File: config.mk
export PLATFORM = ihp-sg13g2
export DESIGN_NAME = regfile_wb_ctrl
export DESIGN_NICKNAME = d
export VERILOG_FILES = /design/src/rtl/regfile_pkg.sv /design/src/rtl/wb_fifo.sv /design/src/rtl/regfile_wb_ctrl.sv
export SDC_FILE = /design/constraint.sdc
export NUM_CORES = 1
export LEC_CHECK = 0
export BUFFER_PORTS_ARGS = -buffer_cell sg13g2_buf_2
export CORE_AREA = 25 25 232 235
export CTS_CLUSTER_SIZE = 4
export DETAILED_ROUTE_END_ITERATION = 6
export DIE_AREA = 0 0 257 260
export PLACE_DENSITY = 0.68
export SETUP_SLACK_MARGIN = 0.15
export SLEW_MARGIN = 0
export SYNTH_ARGS = -nofsm -noshare
export SYNTH_HDL_FRONTEND = slang
export SYNTH_SLANG_ARGS = --single-unit
File: constraint.sdc
create_clock -name clk -period 1.5 [get_ports clk]
set_input_delay 0.075 -clock clk [delete_from_list [all_inputs] [get_ports clk]]
set_output_delay 0.075 -clock clk [all_outputs]
set_load 0.01 [all_outputs]
File: src/rtl/regfile_pkg.sv
// regfile_pkg: shared register-file widths, the x0 constant and the write-back request type.
package regfile_pkg;
    localparam int XLEN = 32;
    localparam int NREGS = 32;
    localparam int REG_ADDR_W = $clog2(NREGS);
    localparam logic [REG_ADDR_W-1:0] REG_X0 = '0;

    typedef struct packed {
        logic [REG_ADDR_W-1:0] rd;
        logic [XLEN-1:0]       data;
    } wb_req_t;
endpackage

File: src/rtl/wb_fifo.sv
// wb_fifo: synchronous FIFO of write-back requests buffering LSU results.
module wb_fifo
    import regfile_pkg::*;
#(
    parameter int ENTRIES = 4
) (
    input  logic    clk,
    input  logic    rst,
    input  logic    push,
    input  logic    pop,
    input  wb_req_t din,
    output wb_req_t dout,
    output logic    full,
    output logic    empty
);
    localparam int PW = $clog2(ENTRIES);

    logic [PW-1:0] wr_ptr_q, rd_ptr_q;
    logic [PW:0]   count_q;
    wb_req_t       mem_q [ENTRIES];
    logic          do_push, do_pop;

    assign full    = count_q == ENTRIES[PW:0];
    assign empty   = count_q == '0;
    assign do_push = push & !full;
    assign do_pop  = pop & !empty;
    assign dout    = mem_q[rd_ptr_q];

    // Pointers are power-of-two wide, so natural overflow gives the modulo wrap.
    always_ff @(posedge clk or negedge rst) begin
        if (!rst) begin
            wr_ptr_q <= '0;
            rd_ptr_q <= '0;
            count_q  <= '0;
        end else begin
            wr_ptr_q <= wr_ptr_q + PW'(do_push);
            rd_ptr_q <= rd_ptr_q + PW'(do_pop);
            count_q  <= count_q + (PW+1)'(do_push) - (PW+1)'(do_pop);
        end
    end

    always_ff @(posedge clk) begin
        if (do_push) mem_q[wr_ptr_q] <= din;
    end
endmodule

File: src/rtl/regfile_wb_ctrl.sv
// regfile_wb_ctrl: merges ALU and LSU results onto the register-file write port
// and keeps a per-register pending scoreboard for RAW/WAW hazard detection.
module regfile_wb_ctrl
    import regfile_pkg::*;
#(
    parameter int WIDTH    = XLEN,
    parameter int DEPTH    = NREGS,
    parameter int LSU_FIFO = 4,
    localparam int AW      = $clog2(DEPTH)
) (
    input  logic             clk,
    input  logic             rst,
    input  logic             issue_valid,
    input  logic [AW-1:0]    issue_rd,
    output logic             issue_ready,
    input  logic             alu_valid,
    input  logic [AW-1:0]    alu_rd,
    input  logic [WIDTH-1:0] alu_data,
    input  logic             lsu_valid,
    output logic             lsu_ready,
    input  logic [AW-1:0]    lsu_rd,
    input  logic [WIDTH-1:0] lsu_data,
    input  logic [AW-1:0]    chk_addr0,
    input  logic [AW-1:0]    chk_addr1,
    output logic             chk_hazard0,
    output logic             chk_hazard1,
    output logic [AW-1:0]    wr_addr0,
    output logic [WIDTH-1:0] wr_din0,
    output logic             we_0,
    output logic             wb_err
);
    logic [DEPTH-1:0] pending_q, pending_d;
    logic             we_q, we_d;
    logic [AW-1:0]    wr_addr_q, wr_addr_d;
    logic [WIDTH-1:0] wr_din_q, wr_din_d;
    logic             wb_err_q, wb_err_d;
    logic             fifo_full, fifo_empty, fifo_pop, sel_valid;
    wb_req_t          fifo_head, sel;

    wb_fifo #(.ENTRIES(LSU_FIFO)) u_fifo (
        .clk   (clk),
        .rst   (rst),
        .push  (lsu_valid),
        .pop   (fifo_pop),
        .din   (wb_req_t'{rd: lsu_rd, data: lsu_data}),
        .dout  (fifo_head),
        .full  (fifo_full),
        .empty (fifo_empty)
    );

    // A register being written this cycle is forwarded by the register file.
    function automatic logic wr_hit(input logic [AW-1:0] a);
        return we_q & (wr_addr_q == a);
    endfunction

    assign lsu_ready   = !fifo_full;
    assign issue_ready = !pending_q[issue_rd] | wr_hit(issue_rd) | (issue_rd == REG_X0);
    assign chk_hazard0 = pending_q[chk_addr0] & (chk_addr0 != REG_X0) & !wr_hit(chk_addr0);
    assign chk_hazard1 = pending_q[chk_addr1] & (chk_addr1 != REG_X0) & !wr_hit(chk_addr1);

    // ALU has no backpressure, so it always wins; the LSU buffer drains in idle cycles.
    assign fifo_pop  = !alu_valid & !fifo_empty;
    assign sel_valid = alu_valid | !fifo_empty;
    assign sel       = alu_valid ? wb_req_t'{rd: alu_rd, data: alu_data} : fifo_head;
    assign we_d      = sel_valid & (sel.rd != REG_X0);
    assign wr_addr_d = we_d ? sel.rd : wr_addr_q;
    assign wr_din_d  = we_d ? sel.data : wr_din_q;
    assign wb_err_d  = wb_err_q | (we_d & !pending_q[sel.rd]);

    always_comb begin
        pending_d = pending_q;
        if (we_q) pending_d[wr_addr_q] = 1'b0;
        if (issue_valid & issue_ready & (issue_rd != REG_X0)) pending_d[issue_rd] = 1'b1;
    end

    always_ff @(posedge clk or negedge rst) begin
        if (!rst) begin
            pending_q <= '0;
            we_q      <= 1'b0;
            wr_addr_q <= '0;
            wr_din_q  <= '0;
            wb_err_q  <= 1'b0;
        end else begin
            pending_q <= pending_d;
            we_q      <= we_d;
            wr_addr_q <= wr_addr_d;
            wr_din_q  <= wr_din_d;
            wb_err_q  <= wb_err_d;
        end
    end

    assign we_0     = we_q;
    assign wr_addr0 = wr_addr_q;
    assign wr_din0  = wr_din_q;
    assign wb_err   = wb_err_q;
endmodule

### Yosys cells after proc, flatten, opt, wreduce, memory -nomap -nowiden

Memory sizes are Yosys's and may differ from the RTL's.
Cells that the tools add are included.

* reduce and logical (&&, ||, !) cells: 15
* add/subtract/negate cells: 4
* div/mod/pow operators: 0
* $mul: 0
* mux-type cells: 17
* shifts and indexed selects: 0
* bitwise operators: 21
* magnitude comparators: 7
* equality and inequality tests: 4

Operators by type and width (count)
* two-way mux 32 bit: 2
* two-way mux 37 bit: 1
* AND 32 bit: 1
* NOT 32 bit: 1
* bitwise OR 32 bit: 1
* less-than comparator 5 x 6 -> 1 bit (second input constant): 5
* binary-select mux 1 bit (select 5 bit): 4
* nonzero test 5 bit: 4
* equality test 5 bit: 3
* AND 1 bit: 14
* demux 1 bit (select 5 bit): 2
* greater-or-equal comparator 5 x 1 -> 1 bit (second input constant): 2
* two-way mux 1 bit: 8
* zero test 1 bit: 7
* zero test 5 bit: 1
* adder 2 x 1 -> 2 bit: 2
* bitwise OR 1 bit: 4
* adder 3 x 1 -> 3 bit: 1
* equality test 3 bit (second input constant): 1
* zero test 3 bit: 1
* subtractor 3 x 1 -> 3 bit: 1
* logical AND 1 bit: 2

* memories: 1
* output and inout bits: 43
* latch bits: 0
* RAM bits: 148
* register bits after elaboration: 78
* memory bits (read-only): 0

Memories
* u_fifo.mem_q: depth 4, bits a word 37, read ports 1, clocked after Yosys merged registers in 0, wr ports 1, RTL line wb_fifo.sv:20 `wb_req_t mem_q [ENTRIES];`

### Logic depth before layout (Yosys ltp)

Gate-level depths: netlist of the first run.

* depth after elaboration: 9
* depth in mapped cells: 11

### Hierarchy

Synthesis of the first run repeated with hierarchy kept, for this count alone.

* cell total of the unflattened synthesis: 935
* area total of the unflattened synthesis: 21531.3 um^2

By module, submodules not included
* wb_fifo: instances 1, cells an instance 408, area each 12753.4 um^2
* regfile_wb_ctrl: instances 1, cells an instance 527, area each 8777.9 um^2

### Least setup slack after synthesis of the first run

No wires, ideal clock.

* kind: reg-to-reg
* start: register u_fifo.rd_ptr_q[1]
* end: register wb_err_q, in the netlist wb_err
* setup slack: 128 ps
* cell stages (with the launch flop): 10
* data arrival time: 1248 ps
* period minus slack after synthesis: 1372 ps
* data required time: 1375 ps
* cells stage by stage: dfrbpq_1 > buf_8 > mux2_1 > a221oi_1 > buf_2 > buf_2 > mux4_1 > mux2_1 > a221oi_1 > o21ai_1

* word-level cells in the longest chain between the ends: 7
* elaborated cells between the ends (all ways): 9
* classes of those cells: 3 x mux; 3 x bitwise; 2 x reduce/logical; 1 x memory

RTL lines
* start: declaration: RTL line wb_fifo.sv:18 `logic [PW-1:0] wr_ptr_q, rd_ptr_q;`
* start signal: assignment: RTL line wb_fifo.sv:37 `rd_ptr_q <= rd_ptr_q + PW'(do_pop);`
* memory read (4 x 37 bit) *
* two-way mux 37 bit *: RTL line regfile_wb_ctrl.sv:64 `assign sel = alu_valid ? wb_req_t'{rd: alu_rd, data: alu_data} : fifo_head;`
* binary-select mux 1 bit (select 5 bit): RTL line regfile_wb_ctrl.sv:68 `assign wb_err_d = wb_err_q | (we_d & !pending_q[sel.rd]);`
* two-way mux 1 bit (not written as such): RTL line regfile_wb_ctrl.sv:68
* zero test 1 bit: RTL line regfile_wb_ctrl.sv:68
* AND 1 bit *: RTL line regfile_wb_ctrl.sv:68
* bitwise OR 1 bit *: RTL line regfile_wb_ctrl.sv:68
* named net wb_err_d: RTL line regfile_wb_ctrl.sv:36 `logic wb_err_q, wb_err_d;`
* end signal: assignment: RTL line regfile_wb_ctrl.sv:88 `wb_err_q <= wb_err_d;`
* end: declaration: RTL line regfile_wb_ctrl.sv:36

The timed path passes the listed nets; every way through them passes the cells marked *. The select of a mux whose other input is x is not followed.
A chain may end at the register's enable or synchronous reset.

### Final worst setup path of the first run

* start: register pending_q[1]
* end: register pending_q[31]

* word-level cells in the longest chain between the ends: 8

RTL lines
* start: declaration: RTL line regfile_wb_ctrl.sv:32 `logic [DEPTH-1:0] pending_q, pending_d;`
* start signal: assignment: RTL line regfile_wb_ctrl.sv:84 `pending_q <= pending_d;`
* binary-select mux 1 bit (select 5 bit): RTL line regfile_wb_ctrl.sv:57 `assign issue_ready = !pending_q[issue_rd] | wr_hit(issue_rd) | (issue_rd == REG_X0);`
* two-way mux 1 bit (not written as such): RTL line regfile_wb_ctrl.sv:57
* zero test 1 bit: RTL line regfile_wb_ctrl.sv:57
* bitwise OR 1 bit (2 in a row): RTL line regfile_wb_ctrl.sv:57
* AND 1 bit (2 in a row): RTL line regfile_wb_ctrl.sv:73 `if (issue_valid & issue_ready & (issue_rd != REG_X0)) pending_d[issue_rd] = 1'b1;`
* two-way mux 32 bit: RTL line regfile_wb_ctrl.sv:73
* named net pending_d[31]: RTL line regfile_wb_ctrl.sv:32

The timed path passes the listed nets, and every way through them passes these cells. The select of a mux whose other input is x is not followed.

==> results of run 1 <==
## power by group through the flow
stage | clock [uW] | combinational, uW | sequential, uW
2_1_floorplan | 0 | 5960 | 13200
3_3_place_gp | 0 | 7880 | 13500
3_5_place_dp | 0 | 7980 | 13500
4_1_cts | 10400 | 8800 | 13500
5_1_grt | 10800 | 9780 | 13800
6_report | 10400 | 9100 | 13600
## worst max path at each step
stage / startpoint / to / slack (ns) / depth (start not counted)
4_1_cts: pending_q[3]$_DFF_PN0_ / issue_ready / 0.04 / 6
3_5_place_dp: u_fifo.rd_ptr_q[0]$_DFF_PN0_ / wr_din0[17]$_DFFE_PN0P_ / -0.05 / 9
6_report: pending_q[1]$_DFF_PN0_ / pending_q[31]$_DFF_PN0_ / 0.04 / 8
2_1_floorplan: u_fifo.rd_ptr_q[1]$_DFF_PN0_ / wr_din0[1]$_DFFE_PN0P_ / 0.14 / 11
5_1_grt: pending_q[1]$_DFF_PN0_ / issue_ready / -0.04 / 6
3_3_place_gp: issue_rd[0] / pending_q[31]$_DFF_PN0_ / -0.01 / 9
## registers in the layout, summed over array words and instances (netlist names)
name             cells
we_0                 1
wb_err               1
u_fifo.count_q       3
wr_din0             32
wr_addr0             5
pending_q           32
u_fifo.mem_q       148
u_fifo.wr_ptr_q      2
u_fifo.rd_ptr_q      2
## cell type report
type                            instances  area, um2  share of cell area [%]
Clock buffer                           81       3650                    12.4
Clock inverter                          1       7.26                  0.0247
Inverter                               28        160                   0.544
Multi-Input combinational cell        587       8950                    30.5
Sequential cell                       226      11100                    37.8
Tie cell                              148       1070                    3.66
Timing Repair Buffer                  368       4400                    15.0
## cells in the mapped netlist, types with 5 or more instances
master / count
dfrbpq_1: 226
mux2_1: 159
o21ai_1: 112
mux4_1: 65
nand2_1: 55
and2_1: 45
a21oi_1: 40
buf_1: 32
inv_1: 28
buf_2: 27
buf_8: 13
xor2_1: 13
buf_4: 12
nor2_1: 11
nor2b_1: 11
nand3_1: 10
nand3b_1: 8
xnor2_1: 7
a22oi_1: 6
a221oi_1: 5
nand2_2: 5
nand2b_1: 5
nand4_1: 5
nor4_1: 5
## logic make-up after synthesis
| kind of cell | count (synthesis) |
|---|---|
| compound gates | 168 |
| xor+xnor | 20 |
| buf+inv | 114 |
| flops | 226 |
| mux | 224 |
| other cells | 1 |
| simple gates | 175 |
## critical path, cell delays in order (launching register included)
cell	delay (ns)
dfrbpq_2	0.20
mux4_1	0.20
mux2_1	0.13
a221oi_1	0.16
a21o_2	0.16
buf_2	0.10
nand4_1	0.12
buf_4	0.13
o21ai_1	0.13
## repair_timing
action | CTS | global route
pin swaps | 16 | 17
endpoints found under the setup margin | 99 | 185
hold endpoints to repair | 192 | 0
gates cloned | 0 | 0
setup buffers | 11 | 4
resized for setup | 73 | 40
hold buffers | 77 | 0
## metrics by stage
| step | total power [uW] | utilization, % | instance area (um2) |
|---|---|---|---|
| after floorplan | 19100 | - | 22200 |
| after CTS | 32800 | 67.7 | 29100 |
| final | 33000 | 68.4 | 29300 |
| after global placement | 21400 | 55.1 | 23600 |
| after global routing | 34300 | 68.4 | 29300 |
| after detailed placement | 21500 | 55.1 | 23600 |
## routing by layer
| metal | wire length, um | track usage, % | vias up |
|---|---|---|---|
| Metal1 | - | - | 4481 |
| Metal4 | 1880 | 0.320 | 0 |
| Metal2 | 24200 | 22.3 | 4064 |
| Metal5 | 0 | 0 | - |
| Metal3 | 19700 | 14.2 | 268 |
==> reports/results.env, run 1 <==
CRITICAL_PATH_ARRIVAL_NS=1.70
PROPORTION_OF_SYNTHESIZED_CHIP_AREA_IN_SEQUENTIAL_CELLS_PCT=52.5
INITIAL_CORE_UTIL_PCT=49.1
CRIT_PATH_START_KIND='flop'
HOLD_VIOL_FINAL=0
ANTENNA_CELLS=0
NETLIST_INSTANCES=928
MOST-COMMON-LAYOUT-CELLS='dfrbpq_1, buf_2, mux2_1'
TIGHTEST_SLEW_NS=0.458
DR_TOTAL_VIAS=8813
UNREPAIRED_SETUP_ENDPOINTS_AFTER_GLOBAL_ROUTING='true'
WORST_HOLD_PATH.NUM_CELLS=4
DETAIL_ROUTE.WL_PER_CELL_UM=31.8
SYNTH_SIMPLE_GATE_AREA_SHARE_PCT=7.44
REG2REG_PATH_DEPTH=8
SYNTH_CELL_TYPE_COUNT=33
DRC_MARKERS=0
WORSTPATHREQUIRED_NS=1.74
PORT_BUFFERS=136
CP_MAX_FO=8
REG2REG_FROM='pending_q[1]$_DFF_PN0_'
ROWS=55
R2R_SLACK_NS=0.04
SYNTH_COMB_AREA_LEADER='multiplexers'
CRITICAL_PATH.REG2REG.ENDPOINT='pending_q[31]$_DFF_PN0_'
TRITONCTS.NUM_BUFFERS=74
CLOCKPOWERSHARE_PCT=31.4
LAYOUT_SETUP_WS_NS=0.0351
ANTENNA_VIOLATING_NETS_POST_ROUTE=0
POWER.SWITCHING_FRACTION_PCT=23.2
HP-CLASS='input port to flop'
YOSYS-TOP-CELLS-AREA='dfrbpq_1, mux2_1, mux4_1'
MIN_FROM='alu_data[0]'
GRT_PASS1_VIAS=9451
CRITICAL_PATH_CAPTURE_POINT_TYPE='flop'
DETAIL_ROUTE.WIRELENGTH_MM=45.8
FINALMAXSLEWVIOLATIONS=0
SHARE_COMB_OF_TOTAL_POWER_PCT=27.6
SYNTHTOLAYOUTAREAGROWTH_PCT=39.2
YS_DOMINANT_REG_CELL='dfrbpq_1'
VIOLATIONS='max-fanout violations'
DRV_FANOUT=1
LARGEST_NET_DEGREE_AT_THE_START_OF_GLOBAL_ROUTING=17
DETAILEDROUTE.FIRSTITERATIONVIOLATIONS=535
INSERTION_DELAY_NS=0.39
CHIPWIDTH_UM=257
PRECTSSETUPSLACK_NS=-0.0530
MOST_COMMON_LIBRARY_CELL_IN_THE_LAYOUT_IGNORING_FILL_AND_TAPS='dfrbpq_1'
I_O_PIN_TOTAL=137
FLOORPLAN.CORE_AREA_UM2=42900
CTS.REPORTEDPATHS.CLKPINSLEW_NS=0.02
SYNTH_MUX_AREA_SHARE_PCT=25.4
TIMING.SLEW.HEADROOM_PCT=81.7
FINAL.SETUP.TNS_NS=0
SYN_AREA_UM2=21100
FINAL.FILL_COUNT=1813
VDD.IR_DROP.WORST_V=0.0165
POWER_PER_CELL_AREA_nW_PER_UM2=1130
POST_SYNTHESIS_COMPOUND_GATE_AREA_FRACTION_PCT=7.50
DRT_PRE_ANTENNA_ITERS=4
GLOBAL_ROUTE_WIRE_LENGTH_BEFORE_REPAIR_MM=69.4
FINAL_NET_COUNT=1527
NUMPLACEDINSTANCES=1265
MAXIMUM_CLOCK_FREQUENCY_MHz=683
SYNTH-XOR-AREA-SHARE_PCT=1.38
STATUS='finished with violations'
SWITCHING_POWER_uW=7650
GLOBALPLACE.CONGESTION=0.522
CLOCK_TREE_FROM_TRITONCTS='done'
MAX-CAP-VIOLATIONS=0
FP.DIEAREA_UM2=66800
SETUP.WORST_PATH.CLASS='flop to flop'
POST-ROUTE-PERIOD-UTIL_PCT=97.7
GLOBALROUTEOVERFLOWTOTAL=0
SYNTH.AVG_CELL_AREA_UM2=22.7
PERIOD_NEEDED_NS=1.46
CELLLEAKAGEPOWER_uW=1.15
FINALSETUPVIOLCOUNT=0
DP.FINAL_HPWL_MM=32.7
CLOCK_SINKS=226
CTS-ROOT-TO-SINK-BUFFERS=3
SYNTH.YOSYS.WARNINGS=1
WORST_CLOCK_SKEW_NS=0.00749
VIAS_PER_CELL=6.12
ANTENNA_FOUND_INITIAL=0
SYNTH_LARGEST_AREA_CELL='dfrbpq_1'
DIEHEIGHT_UM=260
FINAL_CELL_COUNT_NO_FILL=1439
FIN_WORST_HOLD_SLACK_NS=0.0396
INTERNAL_POWER_uW=25400
CLK_TREE_ROOT_CELL='buf_8'
GROUTE.USAGE.OVERALL_PCT=9.00
FRACTION_OF_LAYOUT_CELLS_WITH_A_SIZE_SUFFIX_ABOVE_1_PCT=24.5
SYNTH_LARGEST_TYPE_AREA_FRACTION_PCT=52.5
WORSTHOLDENDPOINT='wr_din0[0]$_DFFE_PN0P_'
SYNTH.FF_LATCH_COUNT=226
WELL_TAP_COUNT=0
HTREEDEPTH=4
FLOP_PWR_SHARE_PCT=41.0
No activity file was read; power rests on OpenSTA's default activity.
==> run 2: changes to the inputs <==
- CORE_AREA: 25 25 232 235 -> 25 25 234 237
- DIE_AREA: 0 0 257 260 -> 0 0 259 262
- SYNTH_HIERARCHICAL: not set -> 1
==> run 2 against run 1 <==
Net effect: the run ends with max-fanout violations, negative setup slack unresolved; worst setup slack got worse by 0.047 ns; via count grew 0.69%; largest cell class unchanged; critical path type unchanged; die area is 1.6% higher; clock skew barely moved.
==> reports/results.env, run 2 <==
HTREEDEPTH=4  # unchanged
MAXIMUM_CLOCK_FREQUENCY_MHz=662  # -3.1%
CRITICAL_PATH.REG2REG.ENDPOINT='wb_err$_DFF_PN0_'
MAX-CAP-VIOLATIONS=0  # unchanged
VIOLATIONS='max-fanout violations, negative setup slack'
REG2REG_FROM='u_fifo/rd_ptr_q[0]$_DFF_PN0_'
FIN_AREA_UM2=29700  # +1.3%
TIMING.SLEW.HEADROOM_PCT=82.6  # +0.89 points
CP_MAX_FO=5  # -3
ANTENNA_VIOLATING_NETS_POST_ROUTE=0  # unchanged
LARGEST-REGISTER='u_fifo/mem_q'
FINALMAXSLEWVIOLATIONS=0  # unchanged
WIRELENGTH_METAL2_MM=24.7  # +1.9%
FIN_TOTAL_PWR_uW=34000  # +2.8%
FINAL.FILL_COUNT=1770  # -2.4%
SYNTH_CELL_TYPE_COUNT=39  # +18%
DRV_FANOUT=1  # unchanged
GLOBAL_ROUTE_WIRE_LENGTH_BEFORE_REPAIR_MM=69.5  # +0.25%
YOSYS-TOP-CELLS-AREA='dfrbpq_1, mux2_1, mux4_1'
METAL3_LENGTH_MM=20.2  # +2.7%
SYNTH_COMMONEST_CELLS='dfrbpq_1, mux2_1, o21ai_1, nand2_1, mux4_1'
GLOBALROUTEOVERFLOWTOTAL=0  # unchanged
SYNTHTOLAYOUTAREAGROWTH_PCT=38.1
GROUTE.USAGE.OVERALL_PCT=8.90  # -0.10 points
PRECTSSETUPSLACK_NS=-0.218  # -0.165 ns
FINAL_NET_COUNT=1559  # +2.1%
ANTENNA_CELLS=0  # unchanged
VDD.IR_DROP.WORST_V=0.0139  # -16%
CP_COMMON_CELL='buf_1'
CRITPATHBUFINV=7  # +5
SYNTH.FF_LATCH_COUNT=226  # unchanged
DRC_MARKERS=0  # unchanged
GRT_PASS1_VIAS=9488  # +0.39%
CLOCK_TREE_FROM_TRITONCTS='done'
CRITICAL_PATH_CAPTURE_POINT_TYPE='flop'
WORSTHOLDENDPOINT='pending_q[15]$_DFF_PN0_'
SEQCELLAREA_UM2=11100  # +0.26%
WORST_HOLD_PATH.NUM_CELLS=5  # +1
INSERTION_DELAY_NS=0.39  # about the same
LARGEST_NET_DEGREE_AT_THE_START_OF_GLOBAL_ROUTING=17  # unchanged
LARGEST_REGISTER_FF_COUNT=148  # unchanged
METAL4_ROUTED_LENGTH_MM=1.48  # -21%
FLOORPLAN.CORE_AREA_UM2=43300  # +0.93%
PROPORTION_OF_SYNTHESIZED_CHIP_AREA_IN_SEQUENTIAL_CELLS_PCT=51.4  # -1.1 points
REG2REG_PATH_DEPTH=14  # +6
MOST_COMMON_LIBRARY_CELL_IN_THE_LAYOUT_IGNORING_FILL_AND_TAPS='dfrbpq_1'
R2R_SLACK_NS=-0.01  # -0.05 ns
WORSTPATHREQUIRED_NS=1.76  # +0.02 ns
DPL-INSTANCE-AREA_UM2=23900  # +1.0%
POST-ROUTE-PERIOD-UTIL_PCT=101  # +3.1 points
FRACTION_OF_LAYOUT_CELLS_WITH_A_SIZE_SUFFIX_ABOVE_1_PCT=25.2  # +0.62 points
HP-CLASS='input port to flop'
MULTI_INPUT_COMBINATIONAL_CELL_AREA_UM2=9220  # +3.0%
POWER_PER_CELL_AREA_nW_PER_UM2=1140  # +1.5%
PORT_BUFFERS=136  # unchanged
CRITICAL-PATH-SLOWEST-CELL='mux4_1'
GLOBALPLACE.CONGESTION=0.542  # +3.9%
NETLIST_INSTANCES=935  # +0.75%
TRITONCTS.NUM_BUFFERS=74  # unchanged
WORST_CLOCK_SKEW_NS=0.00736  # -0.000130 ns
CRITICAL-PATH-MAX-STAGE-DELAY_NS=0.24  # +0.04 ns
SYNTH_LARGEST_TYPE_AREA_FRACTION_PCT=51.4  # -1.1 points
UNREPAIRED_SETUP_ENDPOINTS_AFTER_GLOBAL_ROUTING='true'
ANTENNA_FOUND_INITIAL=0  # unchanged
DIEHEIGHT_UM=262  # +0.77%
WELL_TAP_COUNT=0  # unchanged
CTS.REPORTEDPATHS.CLKPINSLEW_NS=0.02  # about the same
CLOCK_SINKS=226  # unchanged
CRITICAL_PATH_CELL_COUNT=14  # +6
STATUS='finished with violations'
CRITICAL_PATH.CELL_CHAIN='buf_8 -> mux4_1 -> nor3_2 -> a21oi_2 -> buf_1 -> buf_1 -> buf_1 -> buf_1 -> buf_1 -> buf_1 -> a21oi_2 -> a221oi_1 -> a21oi_1 -> nand2_1'
LAYOUT_SETUP_WS_NS=-0.0116  # -0.0467 ns
CLK_TREE_ROOT_CELL='buf_8'
MIN_FROM='issue_rd[2]'
DETAIL_ROUTE.WL_PER_CELL_UM=31.5  # -0.89%
DETAILEDROUTE.FIRSTITERATIONVIOLATIONS=437  # -18%
FP.DIEAREA_UM2=67900  # +1.6%
PERIOD_NEEDED_NS=1.51  # +0.0467 ns
INITIAL_CORE_UTIL_PCT=49.7  # +0.59 points
ROWS=55  # unchanged
DETAIL_ROUTE.WIRELENGTH_MM=46.4  # +1.3%
FINALSETUPVIOLCOUNT=3  # +3
YS_DOMINANT_REG_CELL='dfrbpq_1'
CTS-ROOT-TO-SINK-BUFFERS=3  # unchanged
SETUP.WORST_PATH.CLASS='flop to flop'
VIAS_PER_CELL=6.03  # -1.5%
CELLLEAKAGEPOWER_uW=1.17  # +1.4%
MOST_NUMEROUS_CELL_IN_THE_YOSYS_NETLIST='dfrbpq_1'
SYNTH_LARGEST_AREA_CELL='dfrbpq_1'
SYNTH.AVG_CELL_AREA_UM2=23.0  # +1.4%
CRIT_PATH_START_KIND='flop'
CHIPWIDTH_UM=259  # +0.78%
DR_TOTAL_VIAS=8874  # +0.69%
DP.FINAL_HPWL_MM=32.4  # -0.98%
CRITICAL_PATH_ARRIVAL_NS=1.77  # +0.07 ns
SYN_AREA_UM2=21500  # +2.1%
SYNTH.YOSYS.WARNINGS=4  # +3
TIGHTEST_SLEW_NS=0.435  # -0.0223 ns
HOLD_VIOL_FINAL=0  # unchanged
DRT_PRE_ANTENNA_ITERS=4  # unchanged
I_O_PIN_TOTAL=137  # unchanged
CP_TOP_FAMILY='buffers and inverters'
MOST-COMMON-LAYOUT-CELLS='dfrbpq_1, mux2_1, buf_2'
-- run 2: final cells by class --
cell class,instances,share of cell area [%]
inverter,13,0.238
multi-input combinational,619,31.0
tie,148,3.61
timing repair buffer,383,15.4
sequential,226,37.4
clock buffer,81,12.3
clock inverter,1,0.0244
-- run 2: cells by family (layout without fill, tap and decap cells) --
group                     after synthesis  in the layout  share of synthesized area [%]
AOI/OAI and AO/OA                     153            153                           6.60
xor gates and xnor gates               20             20                           1.35
buffers and inverters                  89            478                           6.31
DFF                                   226            226                           51.4
muxes                                 234            234                           25.5
other                                   1            148                         0.0337
and+or+nand+nor                       212            212                           8.76
-- run 2: power by group --
part / switching, uW / internal, uW
Sequential: 1360 / 12400
Clock: 2630 / 7760
Combinational: 3860 / 5990
Total: 7850 / 26100
-- run 2: through the flow --
step	hold slack, ns	instances	setup TNS (ns)	utilization, %
floorplan	0.172	1082	-0.888	-
global placement	0.272	1279	-0.416	55.1
detailed placement	0.276	1280	-2.62	55.1
CTS	0.0138	1455	0	68.0
global route	0.0279	1471	-1.16	68.6
finish	0.0474	1471	-0.0274	68.6
-- run 2: per-layer routing --
layer   vias up  track usage, %  part of all wire (%)
Metal1     4566               -                     -
Metal2     4115            22.0                    53
Metal3      191            14.0                    44
Metal4        2           0.323                   3.2
Metal5        -               0                0.0022
-- run 2: timing repair --
action | CTS | global route
setup buffers | 22 | 16
pin swaps | 14 | 8
hold buffers | 71 | 0
setup endpoints to repair | 50 | 96
hold endpoints to repair | 187 | 0
gates resized for setup | 98 | 30
-- run 2: worst max-delay path by stage --
stage	start	end	slack [ns]
2_1_floorplan	u_fifo/rd_ptr_q[0]$_DFF_PN0_	wr_addr0[2]$_DFFE_PN0P_	-0.07
3_3_place_gp	u_fifo/rd_ptr_q[0]$_DFF_PN0_	wr_din0[24]$_DFFE_PN0P_	-0.03
3_5_place_dp	u_fifo/rd_ptr_q[0]$_DFF_PN0_	wr_din0[20]$_DFFE_PN0P_	-0.22
4_1_cts	u_fifo/rd_ptr_q[0]$_DFF_PN0_	wr_din0[29]$_DFFE_PN0P_	0.006
5_1_grt	u_fifo/rd_ptr_q[0]$_DFF_PN0_	wr_din0[29]$_DFFE_PN0P_	-0.09
6_report	u_fifo/rd_ptr_q[0]$_DFF_PN0_	wb_err$_DFF_PN0_	-0.01
-- run 2: worst min-delay path, stage by stage --
cell	delay [ns]
buf_2	0.10
inv_1	0.04
nor3_1	0.08
nand2_1	0.05
o21ai_1	0.05
